===== src/rtl/branch_resolver_pkg.sv =====
// ----------------------------------------------------------------------------
// branch_resolver_pkg
// Shared definitions for the execute-stage branch resolver and its queue.
//   BR_PC_W          width of the PC/target fields held in a queue entry
//   BR_OPCODE_CLASS  branch opcode[5:2] class, shared with the predictor
//   PC_STEP          sequential instruction step used for not-taken redirects
//   br_state_e       resolver FSM state
//   br_entry_t       one recorded prediction {taken, pc, target}
// ----------------------------------------------------------------------------
package branch_resolver_pkg;

   localparam int         BR_PC_W         = 32;
   localparam logic [3:0] BR_OPCODE_CLASS = 4'b0111;
   localparam int         PC_STEP         = 4;

   typedef enum logic {
      ST_RUN   = 1'b0,
      ST_FLUSH = 1'b1
   } br_state_e;

   typedef struct packed {
      logic               taken;
      logic [BR_PC_W-1:0] pc;
      logic [BR_PC_W-1:0] target;
   } br_entry_t;

endpackage


===== src/rtl/branch_queue.sv =====
// ----------------------------------------------------------------------------
// branch_queue
// In-order FIFO of predicted branches awaiting resolution.
//   clk, rst_n     clock, asynchronous active-low reset
//   i_push         write i_wr_entry at the tail (caller guarantees not full)
//   i_pop          drop the head (caller guarantees not empty)
//   i_clear        empty the queue; dominates push and pop
//   o_head         oldest entry
//   o_count        occupancy, o_full / o_empty derived from it
// DEPTH must be a power of 2 so the pointers wrap by natural overflow.
// ----------------------------------------------------------------------------
module branch_queue
   import branch_resolver_pkg::*;
#(
   parameter  int DEPTH = 4,
   localparam int AW    = $clog2(DEPTH),
   localparam int CW    = $clog2(DEPTH + 1)
) (
   input  logic          clk,
   input  logic          rst_n,
   input  logic          i_push,
   input  logic          i_pop,
   input  logic          i_clear,
   input  br_entry_t     i_wr_entry,
   output br_entry_t     o_head,
   output logic [CW-1:0] o_count,
   output logic          o_full,
   output logic          o_empty
);

   br_entry_t     r_mem [DEPTH];
   logic [AW-1:0] r_wr_ptr;
   logic [AW-1:0] r_rd_ptr;
   logic [CW-1:0] r_count;

   always_ff @(posedge clk or negedge rst_n) begin
      if (!rst_n) begin
         r_wr_ptr <= '0;
         r_rd_ptr <= '0;
         r_count  <= '0;
      end else if (i_clear) begin
         r_wr_ptr <= '0;
         r_rd_ptr <= '0;
         r_count  <= '0;
      end else begin
         if (i_push) r_wr_ptr <= r_wr_ptr + AW'(1);
         if (i_pop)  r_rd_ptr <= r_rd_ptr + AW'(1);
         case ({i_push, i_pop})
            2'b10:   r_count <= r_count + CW'(1);
            2'b01:   r_count <= r_count - CW'(1);
            default: r_count <= r_count;
         endcase
      end
   end

   // Storage needs no reset: nothing is read before it has been written.
   always_ff @(posedge clk) begin
      if (i_push && !i_clear) r_mem[r_wr_ptr] <= i_wr_entry;
   end

   assign o_head  = r_mem[r_rd_ptr];
   assign o_count = r_count;
   assign o_full  = (r_count == CW'(DEPTH));
   assign o_empty = (r_count == '0);

endmodule


===== src/rtl/branch_resolver.sv =====
// ----------------------------------------------------------------------------
// branch_resolver
// Execute-stage partner of the 2-bit predictor. Records predicted branches,
// resolves the oldest against the actual outcome, flushes and redirects on a
// mispredict, and returns a training update to the predictor.
//   clk, reset            clock, asynchronous active-low reset
//   pred_valid/taken/pc/target, pred_ready   prediction push from fetch
//   res_valid/taken/target                   actual outcome from execute
//   mispredict, redirect_pc, flush           recovery outputs (registered)
//   upd_valid, upd_taken, upd_pc             predictor training (registered)
//   outstanding        queue occupancy
//   mispredict_count   saturating mispredict counter
//   queue_error        sticky: resolution seen with an empty queue
//
//   state    | meaning
//   ---------+-------------------------------------------------------------
//   ST_RUN   | accepting pushes and resolutions
//   ST_FLUSH | flush held for FLUSH_CYCLES cycles; pushes and resolutions
//            | are ignored
//
// PC_W is the width of the package entry fields (BR_PC_W).
// ----------------------------------------------------------------------------
module branch_resolver
   import branch_resolver_pkg::*;
#(
   parameter  int PC_W         = BR_PC_W,
   parameter  int DEPTH        = 4,
   parameter  int FLUSH_CYCLES = 2,
   localparam int CW           = $clog2(DEPTH + 1),
   localparam int FCW          = $clog2(FLUSH_CYCLES + 1)
) (
   input  logic            clk,
   input  logic            reset,
   input  logic            pred_valid,
   input  logic            pred_taken,
   input  logic [PC_W-1:0] pred_pc,
   input  logic [PC_W-1:0] pred_target,
   output logic            pred_ready,
   input  logic            res_valid,
   input  logic            res_taken,
   input  logic [PC_W-1:0] res_target,
   output logic            mispredict,
   output logic [PC_W-1:0] redirect_pc,
   output logic            flush,
   output logic            upd_valid,
   output logic            upd_taken,
   output logic [PC_W-1:0] upd_pc,
   output logic [CW-1:0]   outstanding,
   output logic [15:0]     mispredict_count,
   output logic            queue_error
);

   br_state_e       r_state;
   logic [FCW-1:0]  r_flush_cnt;
   logic            r_flush;
   logic            r_mispredict;
   logic [PC_W-1:0] r_redirect_pc;
   logic            r_upd_valid;
   logic            r_upd_taken;
   logic [PC_W-1:0] r_upd_pc;
   logic [15:0]     r_misp_cnt;
   logic            r_queue_error;

   br_entry_t       w_wr_entry;
   br_entry_t       w_head;
   logic [CW-1:0]   w_count;
   logic            w_full;
   logic            w_empty;
   logic            w_run;
   logic            w_push;
   logic            w_res_run;
   logic            w_pop;
   logic            w_err;
   logic            w_misp;
   logic [PC_W-1:0] w_next_pc;

   assign w_run      = (r_state == ST_RUN);
   // Ready looks only at registered state; a same-cycle pop does not free a slot.
   assign pred_ready = w_run && !w_full;
   assign w_push     = pred_valid && pred_ready;
   assign w_res_run  = res_valid && w_run;
   assign w_pop      = w_res_run && !w_empty;
   assign w_err      = w_res_run && w_empty;

   // A taken branch is also wrong if it went somewhere other than predicted.
   assign w_misp    = w_pop && ((res_taken != w_head.taken) ||
                                (res_taken && (res_target != w_head.target)));
   assign w_next_pc = res_taken ? res_target : (w_head.pc + PC_W'(PC_STEP));

   assign w_wr_entry = '{taken: pred_taken, pc: pred_pc, target: pred_target};

   // A mispredict discards every younger entry, including a same-cycle push.
   branch_queue #(
      .DEPTH      (DEPTH)
   ) u_queue (
      .clk        (clk),
      .rst_n      (reset),
      .i_push     (w_push),
      .i_pop      (w_pop),
      .i_clear    (w_misp),
      .i_wr_entry (w_wr_entry),
      .o_head     (w_head),
      .o_count    (w_count),
      .o_full     (w_full),
      .o_empty    (w_empty)
   );

   always_ff @(posedge clk or negedge reset) begin
      if (!reset) begin
         r_state       <= ST_RUN;
         r_flush_cnt   <= '0;
         r_flush       <= 1'b0;
         r_mispredict  <= 1'b0;
         r_redirect_pc <= '0;
         r_upd_valid   <= 1'b0;
         r_upd_taken   <= 1'b0;
         r_upd_pc      <= '0;
         r_misp_cnt    <= '0;
         r_queue_error <= 1'b0;
      end else begin
         r_mispredict <= w_misp;
         r_upd_valid  <= w_pop;
         if (w_pop) begin
            r_upd_taken <= res_taken;
            r_upd_pc    <= w_head.pc;
         end
         if (w_err) r_queue_error <= 1'b1;

         case (r_state)
            ST_RUN: begin
               if (w_misp) begin
                  r_state       <= ST_FLUSH;
                  r_flush       <= 1'b1;
                  r_flush_cnt   <= FCW'(FLUSH_CYCLES - 1);
                  r_redirect_pc <= w_next_pc;
                  if (r_misp_cnt != 16'hFFFF) r_misp_cnt <= r_misp_cnt + 16'd1;
               end
            end
            ST_FLUSH: begin
               if (r_flush_cnt == '0) begin
                  r_state <= ST_RUN;
                  r_flush <= 1'b0;
               end else begin
                  r_flush_cnt <= r_flush_cnt - FCW'(1);
               end
            end
            default: begin
               r_state <= ST_RUN;
               r_flush <= 1'b0;
            end
         endcase
      end
   end

   assign mispredict       = r_mispredict;
   assign redirect_pc      = r_redirect_pc;
   assign flush            = r_flush;
   assign upd_valid        = r_upd_valid;
   assign upd_taken        = r_upd_taken;
   assign upd_pc           = r_upd_pc;
   assign outstanding      = w_count;
   assign mispredict_count = r_misp_cnt;
   assign queue_error      = r_queue_error;

endmodule


===== config.mk =====
export PLATFORM = ihp-sg13g2
export DESIGN_NAME = branch_resolver
export DESIGN_NICKNAME = d
export VERILOG_FILES = /design/src/rtl/branch_resolver_pkg.sv /design/src/rtl/branch_queue.sv /design/src/rtl/branch_resolver.sv
export SDC_FILE = /design/constraint.sdc
export NUM_CORES = 1
export LEC_CHECK = 0
export CAP_MARGIN = 25
export CORE_AREA = 20 20 248 364
export DETAILED_ROUTE_END_ITERATION = 10
export DIE_AREA = 0 0 268 384
export DONT_BUFFER_PORTS = 1
export GPL_TIMING_DRIVEN = 0
export PLACE_DENSITY = 0.55
export SLEW_MARGIN = 20
export SYNTH_ARGS = -nofsm -noshare
export SYNTH_HDL_FRONTEND = slang
export SYNTH_SLANG_ARGS = --single-unit

===== constraint.sdc =====
create_clock -name clk -period 3 [get_ports clk]
set_input_delay 0.9 -clock clk [delete_from_list [all_inputs] [get_ports clk]]
set_output_delay 0.9 -clock clk [all_outputs]
set_load 0.02 [all_outputs]

==> results of run 1 <==
## synthesized netlist by cell type, types with 14 or more instances
| cell | count |
|---|---|
| a21oi_1 | 24 |
| xor2_1 | 29 |
| buf_1 | 22 |
| nand4_1 | 23 |
| mux2_1 | 325 |
| nor2_1 | 36 |
| inv_1 | 19 |
| mux4_1 | 60 |
| buf_8 | 34 |
| xnor2_1 | 42 |
| dfrbpq_1 | 355 |
| o21ai_1 | 43 |
| nand2_1 | 54 |
| nand2b_1 | 20 |
| buf_2 | 14 |
| nand3_1 | 20 |
## cell type report
class | instances | area [sq um]
Multi-Input combinational cell | 742 | 11900
Sequential cell | 355 | 17400
Buffer | 79 | 1310
Tie cell | 260 | 1890
Inverter | 20 | 111
Timing Repair Buffer | 82 | 791
Fill cell | 4237 | 41400
Clock buffer | 58 | 2630
## flip-flops by register name, summed over array words and instances (netlist names)
| name | count |
|---|---|
| u_queue.r_wr_ptr | 2 |
| u_queue.r_mem | 260 |
| redirect_pc | 32 |
| flush | 1 |
| upd_valid | 1 |
| r_flush_cnt | 2 |
| mispredict_count | 16 |
| u_queue.r_rd_ptr | 2 |
| upd_taken | 1 |
| queue_error | 1 |
| u_queue.o_count | 3 |
| mispredict | 1 |
| upd_pc | 32 |
| r_state | 1 |
## metal layers
metal   up-vias  wire (microns)
Metal5        -              21
Metal4        2            1440
Metal3      132           33100
Metal2     4769           36500
Metal1     5211               -
## timing repair
action,CTS,global route
setup buffers,19,3
pin swaps,3,4
setup endpoints to repair,316,180
gates resized for setup,50,13
## cell families after synthesis
kind of cell,synth area share
muxes,0.267
and+or+nand+nor,0.0617
AOI/OAI and AO/OA,0.0242
other,0.000237
xor gates and xnor gates,0.0336
buffers and inverters,0.0464
DFF,0.567
## power by group
| part | internal, mW | switching [mW] |
|---|---|---|
| Combinational | 3.25 | 2.55 |
| Sequential | 9.52 | 1.19 |
| Clock | 2.81 | 1.45 |
| Total | 15.6 | 5.19 |
## stage by stage
stage,power [mW],setup slack (ps)
global route,21.6,0.143
global placement,16.3,155
detailed placement,16.6,-1180
floorplan,14.6,647
CTS,20.9,2.68
finish,20.8,154
## critical path, delay by kind of cell, from the launching register on
| kind | cells | cell delay (ps) |
|---|---|---|
| AND/OR/NAND/NOR | 3 | 450 |
| multiplexers | 1 | 200 |
| flip-flops | 1 | 180 |
| AO/OA/AOI/OAI | 1 | 180 |
| XOR/XNOR | 2 | 180 |
| buffers and inverters | 18 | 1500 |
## final timing paths
| check | from | endpoint | slack [ps] | depth (start not counted) |
|---|---|---|---|---|
| max | u_queue.r_rd_ptr[1] | mispredict_count[12] | 150 | 25 |
| min | r_flush_cnt[1] | r_flush_cnt[1] | 290 | 1 |
| max reg2reg | u_queue.r_rd_ptr[1] | mispredict_count[12] | 150 | 25 |
| min reg2reg | r_flush_cnt[1] | r_flush_cnt[1] | 290 | 1 |
| max in group asynchronous | reset | upd_pc[9] | 2190 | 0 |
| min in group asynchronous | reset | mispredict_count[12] | 730 | 0 |
==> metrics.log, run 1 <==
[metrics] Final Slew Violations: 0
[metrics] port buffer count: 0
[metrics] clock period minus final worst setup slack: between 2000 and 3000 ps
[metrics] Metal4 layer usage reported by global route: 0.000789
[metrics] pin slew with the least headroom to its limit: between 300 and 400 ps
[metrics] number of max-fanout violations in the final report: 0
[metrics] clk buf depth: 3
[metrics] worst hold-check path type: reg2reg
[metrics] Metal3 track demand over resource in global routing: 0.149
[metrics] routing layer with the top usage in global route: Metal2
[metrics] Max-Cap Viols: 0
[metrics] most common cell after layout, fill and taps aside: dfrbpq_1
[metrics] total vias in the final route: 10,114
[metrics] count of yosys warnings during synthesis: 1
[metrics] layout net count: approximately 1,700
[metrics] CTS clock-pin slew for the worst setup and hold paths: 20 ps
[metrics] Die X-Extent: ~270 microns
[metrics] Num CTS Buffers: 54
[metrics] leakage power summed over all cells: around 2900 nW
[metrics] worst slew slack as a fraction of its limit: 0.842
[metrics] number of cells in the finished layout apart from fillers: between 1,500 and 2,000
[metrics] post-synthesis cell type count: 33
[metrics] Setup Viol. Count Final: 0
[metrics] Root Driver: buf_16
[metrics] remaining global-route overflow: 0
[metrics] fraction of final layout cells with drive strength greater than 1: 0.103
[metrics] Antenna Nets Post-Route: 0
[metrics] post-synthesis instance total: between 1,000 and 1,500
[metrics] clock tree from TritonCTS: done
[metrics] post-synthesis average cell area: between 20 and 30 sq um
[metrics] Crit path required time: between 3000 and 4000 ps
[metrics] Cell Count Post-Placement: roughly 1,500
[metrics] total negative slack: 0 ps
[metrics] f_max: around 350 MHz
[metrics] utilization after layout: 0.465
[metrics] power density relative to cell area: about 580 nW/um^2
[metrics] Crit path largest cell delay: around 220 ps
[metrics] Placed Area: 33,000 sq um
[metrics] setup repair after global routing missed its margin: no
[metrics] area inside the core boundary: 77,400 sq um
[metrics] Crit path top cell by count: buf_1
[metrics] final instance area: 36,000 sq um
[metrics] kind of end point of the critical path: flip-flop
[metrics] Die Span Y: ~380 microns
[metrics] ranking of synthesized cells by area: dfrbpq_1 (57%), mux2_1 (19%), mux4_1 (7.5%), buf_8 (2.6%), xnor2_1 (2.0%)
[metrics] dominant synthesized flop cell: dfrbpq_1
[metrics] via density per instance: between 6 and 7
[metrics] HPWL after detailed placement: about 56,000 microns
[metrics] Layout area overhead: 17.3%
[metrics] final routed DRC violation total: 0
[metrics] maximum number of pins on one net before global-route repair: 96
[metrics] wire length of the first global-routing pass: 99,700 microns
[metrics] post-cts hold buffer count: 0
[metrics] number of tapcells: 0
[metrics] Initial Util: 0.396
[metrics] data arrival time of the critical path: 3000 ps
[metrics] Site Rows: 90
[metrics] average routed wire per standard cell: between 40 and 50 microns
[metrics] I/O pin count: 191
[metrics] cell at the slowest stage of the critical path: nand4_1
[metrics] number of DRC markers in iteration 0: a little over 500
[metrics] final estimated routing congestion in global placement: roughly 0.53
[metrics] hold slack final: 290 ps
[metrics] startpoint types: flip-flop
[metrics] category of the most critical setup path: reg2reg
[metrics] clock sink count: approximately 360
[metrics] global-route track usage on Metal2: 0.216
[metrics] synthesis-stage register bit count: approximately 360
[metrics] share of the synthesized area in the top cell type: 0.567
[metrics] worst-path maximum fanout: 8
[metrics] Period Utilization, post-route: 0.949
[metrics] leading cell types in the layout, fill and taps excluded: dfrbpq_1 (355), mux2_1 (325), tiehi (260)
[metrics] cell area after synthesis: ~31,000 sq um
[metrics] overall track demand over capacity in global routing: 0.0899
[metrics] Final Hold Vio Count: 0
[metrics] wire length reported by the detailed router: 71,000 microns
[metrics] clock tree skew after final layout: just under 10 ps
[metrics] Detailed Routing Iterations Pass 1: 5
[metrics] sequential-to-total area share from yosys stat: 0.567
[metrics] initial antenna violation count: 0
[metrics] via count of the first global-routing pass: ~11,000
[metrics] outcome: completed
[metrics] CTS H-tree depth: 3
[metrics] insertion delay to the later sink of the worst-skew pair: between 200 and 300 ps
[metrics] full die area: 103,000 sq um
[metrics] top cell type by total area after synthesis: dfrbpq_1
[metrics] antenna cells: 0
[metrics] maximum ir drop on the vdd rail: ~6.7 mV
No activity file was read; power rests on OpenSTA's default activity.
==> run 2: changes to the inputs <==
Settings changed: CELL_PAD_IN_SITES_DETAIL_PLACEMENT set to 0, CELL_PAD_IN_SITES_GLOBAL_PLACEMENT set to 1, PLACE_DENSITY 0.55 to 0.62, SLEW_MARGIN 20 to unset.
==> metrics.log, run 2 (same netlist as run 1, synthesis figures left out) <==
[metrics] outcome: completed
[metrics] HPWL after detailed placement: 56,900 microns (+1.1%)
[metrics] insertion delay to the later sink of the worst-skew pair: 280 ps (about the same)
[metrics] capture point of the worst reg-to-reg path: u_queue.r_mem[1][45]
[metrics] Num CTS Buffers: 54 (unchanged)
[metrics] top register by number of flip-flops: u_queue.r_mem
[metrics] full die area: 103,000 sq um (unchanged)
[metrics] leakage power summed over all cells: 2850 nW (-0.41%)
[metrics] end point of the critical path: u_queue.r_mem[1][45]
[metrics] wire length reported by the detailed router: 71,700 microns (+0.97%)
[metrics] Root Driver: buf_16
[metrics] kind of end point of the critical path: flip-flop
[metrics] worst slew slack as a fraction of its limit: 0.864 (+0.0226)
[metrics] I/O pin count: 191 (unchanged)
[metrics] maximum number of pins on one net before global-route repair: 96 (unchanged)
[metrics] CTS clock-pin slew for the worst setup and hold paths: 30 ps (about the same)
[metrics] maximum ir drop on the vdd rail: 5.90 mV (-11%)
[metrics] clock tree from TritonCTS: done
[metrics] number of DRC markers in iteration 0: 483 (-6.6%)
[metrics] CTS H-tree depth: 3 (unchanged)
[metrics] layout net count: 1,682 (-0.83%)
[metrics] post-cts hold buffer count: 0 (unchanged)
[metrics] fraction of final layout cells with drive strength greater than 1: 0.105 (+0.00217)
[metrics] startpoint types: flip-flop
[metrics] Die X-Extent: 268 microns (unchanged)
[metrics] number of tapcells: 0 (unchanged)
[metrics] Placed Area: 33,000 sq um (unchanged)
[metrics] Crit path required time: 3160 ps (about the same)
[metrics] remaining global-route overflow: 0 (unchanged)
[metrics] Layout area overhead: 17.3% (about the same)
[metrics] via density per instance: 6.42 (+1.3%)
[metrics] Site Rows: 90 (unchanged)
[metrics] number of cells on the worst reg-to-reg path: 16 (-36%)
[metrics] port buffer count: 0 (unchanged)
[metrics] utilization after layout: 0.465 (about the same)
[metrics] data arrival time of the critical path: 2970 ps (-30 ps)
[metrics] Max-Cap Viols: 0 (unchanged)
[metrics] clock sink count: 355 (unchanged)
[metrics] beginning of the critical path: u_queue.r_rd_ptr[0]
[metrics] pin slew with the least headroom to its limit: 340 ps (-56.7 ps)
[metrics] f_max: 356 MHz (+1.4%)
[metrics] final routed DRC violation total: 0 (unchanged)
[metrics] Largest register FFs: 260 (unchanged)
[metrics] overall track demand over capacity in global routing: 0.0904 (+0.000469)
[metrics] category of the most critical setup path: reg2reg
[metrics] clock tree skew after final layout: 8.66 ps (-1.15 ps)
[metrics] leading cell types in the layout, fill and taps excluded: dfrbpq_1 (355), mux2_1 (325), tiehi (260)
[metrics] Final Slew Violations: 0 (unchanged)
[metrics] slack of the worst reg-to-reg path: 190 ps (+40 ps)
[metrics] total vias in the final route: 10,152 (+0.38%)
[metrics] number of max-fanout violations in the final report: 0 (unchanged)
[metrics] clock period minus final worst setup slack: 2810 ps (-39.3 ps)
[metrics] worst-path maximum fanout: 8 (unchanged)
[metrics] power density relative to cell area: 578 nW/um^2 (about the same)
[metrics] final instance area: 36,000 sq um (about the same)
[metrics] Final Hold Vio Count: 0 (unchanged)
[metrics] antenna cells: 0 (unchanged)
[metrics] final estimated routing congestion in global placement: 0.532 (+0.17%)
[metrics] average routed wire per standard cell: 45.3 microns (+1.9%)
[metrics] worst hold-check path type: reg2reg
[metrics] Setup Viol. Count Final: 0 (unchanged)
[metrics] area inside the core boundary: 77,400 sq um (unchanged)
[metrics] Period Utilization, post-route: 0.935 (-0.0131)
[metrics] Die Span Y: 384 microns (unchanged)
[metrics] Detailed Routing Iterations Pass 1: 4 (-1)
[metrics] wire length of the first global-routing pass: 99,900 microns (+0.27%)
[metrics] Initial Util: 0.396 (unchanged)
[metrics] initial antenna violation count: 0 (unchanged)
[metrics] via count of the first global-routing pass: 10,954 (+0.41%)
[metrics] Tot Pwr: 20.8 mW (about the same)
[metrics] total negative slack: 0 ps (unchanged)
[metrics] setup repair after global routing missed its margin: no
[metrics] most common cell after layout, fill and taps aside: dfrbpq_1
[metrics] Critical R2R Launch: u_queue.r_rd_ptr[0]
[metrics] Antenna Nets Post-Route: 0 (unchanged)
[metrics] clk buf depth: 3 (unchanged)
[run 2: cell count changes in the layout (fill, tap and decap cells not counted), sizes merged]
cell and change:
buf -14
[run 2: repair_timing]
action,in CTS,in global routing
resized for setup,50,29
endpoints found under the setup margin,317,156
setup buffers,5,0
pin swaps,3,2
[run 2: worst max-delay path, stage by stage (launching register included)]
cell      delay [ps]
dfrbpq_1         180
buf_8             80
buf_8             80
buf_4            180
mux4_1           300
xnor2_1          130
nand4_1          180
nor4_1           150
and4_2           280
a21o_1           130
buf_2             90
and3_1           120
buf_1            100
buf_8            100
buf_8             70
buf_1            260
mux2_1           230
[run 2: routing by layer]
layer,GRT usage,vias up,wire length (microns)
Metal1,-,5184,-
Metal2,0.216,4845,37100
Metal3,0.152,121,33500
Metal4,0.000374,2,1030
Metal5,0,-,10
[run 2: how the worst min path moves through the flow]
stage,startpoint,endpoint,slack [ps],cells after the start
after floorplan,r_flush_cnt[1],r_flush_cnt[1],270,1
after global placement,r_flush_cnt[1],r_flush_cnt[1],290,1
after detailed placement,r_flush_cnt[1],r_flush_cnt[1],290,1
after CTS,r_flush_cnt[1],r_flush_cnt[1],290,1
after global routing,u_queue.r_mem[3][3],u_queue.r_mem[3][3],320,1
final,r_flush_cnt[1],r_flush_cnt[1],300,1
[run 2: final cells by class]
class | count | area [sq um]
Inverter | 20 | 111
Buffer | 79 | 1310
Timing Repair Buffer | 68 | 767
Clock buffer | 58 | 2630
Tie cell | 260 | 1890
Sequential cell | 355 | 17400
Fill cell | 4311 | 41400
Multi-Input combinational cell | 742 | 11900
[run 2: through the flow]
stage / instances / hold slack (ps) / setup slack (ps)
floorplan: 1456 / 271 / 647
detailed placement: 1519 / 285 / -1260
CTS: 1582 / 292 / 21.4
global placement: 1456 / 287 / 163
finish: 1582 / 298 / 194
global route: 1582 / 322 / 31.4
[run 2: report_power, final]
part	total (mW)	switching (mW)	internal, mW
combinational	5.80	2.54	3.26
clock	4.27	1.46	2.81
sequential	10.7	1.19	9.52
==> run 3: changes to the inputs <==
Settings changed: GPL_ROUTABILITY_DRIVEN set to 0, GPL_TIMING_DRIVEN 0 to unset, MAX_ROUTING_LAYER set to Metal4.
==> metrics.log, run 3 (same netlist as run 1, synthesis figures left out) <==
[metrics] via density per instance: 6.39 (-0.35%)
[metrics] wire length of the first global-routing pass: 94,100 microns (-5.8%)
[metrics] average routed wire per standard cell: 42.5 microns (-6.2%)
[metrics] post-cts hold buffer count: 0 (unchanged)
[metrics] WHS Path Cells: 1 (unchanged)
[metrics] number of max-fanout violations in the final report: 0 (unchanged)
[metrics] setup repair after global routing missed its margin: no
[metrics] outcome: completed
[metrics] CTS clock-pin slew for the worst setup and hold paths: 30 ps (about the same)
[metrics] total negative slack: 0 ps (unchanged)
[metrics] Detailed Routing Iterations Pass 1: 4 (unchanged)
[metrics] layout net count: 1,644 (-2.3%)
[metrics] startpoint types: flip-flop
[metrics] PostCTS Resize Cnt: 0 (-100%)
[metrics] Tot Pwr: 20.2 mW (-2.6%)
[metrics] area inside the core boundary: 77,400 sq um (unchanged)
[metrics] Final Slew Violations: 0 (unchanged)
[metrics] top register by number of flip-flops: u_queue.r_mem
[metrics] number of DRC markers in iteration 0: 335 (-31%)
[metrics] kind of end point of the critical path: flip-flop
[metrics] via count of the first global-routing pass: 10,853 (-0.92%)
[metrics] power density relative to cell area: 581 nW/um^2 (+0.54%)
[metrics] number of post-CTS setup repair buffers: 0 (-5)
[metrics] leakage power summed over all cells: 2900 nW (+1.8%)
[metrics] initial antenna violation count: 0 (unchanged)
[metrics] f_max: 377 MHz (+5.8%)
[metrics] Metal4 Routed Length: 703 microns (-32%)
[metrics] final routed DRC violation total: 0 (unchanged)
[metrics] number of cells on the worst reg-to-reg path: 13 (-3)
[metrics] Largest register FFs: 260 (unchanged)
[metrics] worst setup timing slack at the placement stage: 256 ps (+1520 ps)
[metrics] Die Span Y: 384 microns (unchanged)
[metrics] I/O pin count: 191 (unchanged)
[metrics] clock tree from TritonCTS: done
[metrics] category of the most critical setup path: reg2reg
[metrics] Final Hold Vio Count: 0 (unchanged)
[metrics] Num CTS Buffers: 54 (unchanged)
[metrics] clock period minus final worst setup slack: 2650 ps (-154 ps)
[metrics] worst slew slack as a fraction of its limit: 0.816 (-0.0486)
[metrics] Site Rows: 90 (unchanged)
[metrics] number of tapcells: 0 (unchanged)
[metrics] CTS H-tree depth: 3 (unchanged)
[metrics] slack of the worst reg-to-reg path: 350 ps (+150 ps)
[metrics] maximum ir drop on the vdd rail: 4.53 mV (-23%)
[metrics] remaining global-route overflow: 0 (unchanged)
[metrics] clock sink count: 355 (unchanged)
[metrics] wire length reported by the detailed router: 65,700 microns (-8.4%)
[metrics] wire length on Metal2: 34,200 microns (-8.0%)
[metrics] Die X-Extent: 268 microns (unchanged)
[metrics] total vias in the final route: 9,873 (-2.7%)
[metrics] worst-path maximum fanout: 8 (unchanged)
[metrics] Root Driver: buf_16
[metrics] Initial Util: 0.396 (unchanged)
[metrics] leading cell types in the layout, fill and taps excluded: dfrbpq_1 (355), mux2_1 (325), tiehi (260)
[metrics] fraction of final layout cells with drive strength greater than 1: 0.0648 (-0.0402)
[metrics] Max-Cap Viols: 0 (unchanged)
[metrics] worst hold-check path type: reg2reg
[metrics] Period Utilization, post-route: 0.884 (-0.0514)
[metrics] Metal3 wire len: 30,800 microns (-8.2%)
[metrics] Setup Viol. Count Final: 0 (unchanged)
[metrics] insertion delay to the later sink of the worst-skew pair: 280 ps (about the same)
[metrics] port buffer count: 0 (unchanged)
[metrics] HPWL after detailed placement: 51,900 microns (-8.7%)
[metrics] Antenna Nets Post-Route: 0 (unchanged)
[metrics] clk buf depth: 3 (unchanged)
[metrics] pin slew with the least headroom to its limit: 462 ps (+122 ps)
[metrics] setup ws final: 348 ps (+154 ps)
[metrics] antenna cells: 0 (unchanged)
[metrics] overall track demand over capacity in global routing: 0.115 (+0.0247)
[metrics] full die area: 103,000 sq um (unchanged)
[metrics] most common cell after layout, fill and taps aside: dfrbpq_1
[metrics] Layout area overhead: 13.6%
[metrics] clock tree skew after final layout: 6.46 ps (-2.19 ps)
[metrics] Crit path required time: 3150 ps (about the same)
[metrics] data arrival time of the critical path: 2800 ps (-170 ps)
[metrics] maximum number of pins on one net before global-route repair: 96 (unchanged)
## run 3: changes by cell type in the layout (fill, tap and decap cells not counted), moves of 3 or more
cell,previous run,this run
buf_8,38,7
buf_4,32,3
buf_1,49,71
nor2_1,32,36
nor2_2,5,1
buf_16,61,58
buf_2,25,28
## run 3: worst max-delay path, cell delays in order, from the launching register on
cell and delay [ps]:
dfrbpq_1 260, buf_2 230, mux4_1 330, xnor2_1 120
nand4_1 200, nor4_1 170, and4_1 230, a21o_1 180
buf_1 160, buf_1 190, buf_1 160, buf_1 170
nand2_1 80, o21ai_1 50
## run 3: final cells by class
cell class	count	area, sq um
flip-flops and latches	355	17400
clock buffers	58	2630
tie cells	260	1890
fillers	4324	42600
multi-input cells	742	11800
repair buffers	109	978
inverters	20	111
## run 3: report_power, final
part / total [mW] / switching (mW) / internal, mW
combinational: 5.28 / 2.35 / 2.93
clock: 4.25 / 1.44 / 2.81
sequential: 10.7 / 1.19 / 9.52
total: 20.2 / 4.97 / 15.3
## run 3: through the flow
stage,instance area [sq um],utilization,hold slack (ps),instances
6_report,34800,0.450,298,1544
5_1_grt,34800,0.450,317,1544
4_1_cts,34800,0.450,302,1544
3_5_place_dp,32200,0.416,292,1486
3_3_place_gp,32200,0.416,282,1486
2_1_floorplan,32600,-,271,1456
## run 3: worst paths after layout
path,from,endpoint
setup / recovery,u_queue.r_rd_ptr[0],redirect_pc[14]
hold / removal,r_flush_cnt[1],r_flush_cnt[1]
setup reg to reg,u_queue.r_rd_ptr[0],redirect_pc[14]
hold reg to reg,r_flush_cnt[1],r_flush_cnt[1]
max in group asynchronous,reset,upd_pc[26]
min in group asynchronous,reset,mispredict_count[8]
## run 3: metal layers
metal,vias to the layer above,part of all wire,global-route usage
Metal4,0,0.011,0.000913
Metal3,78,0.47,0.139
Metal2,4686,0.52,0.198
Metal1,5109,-,-
Metal5,-,0,-
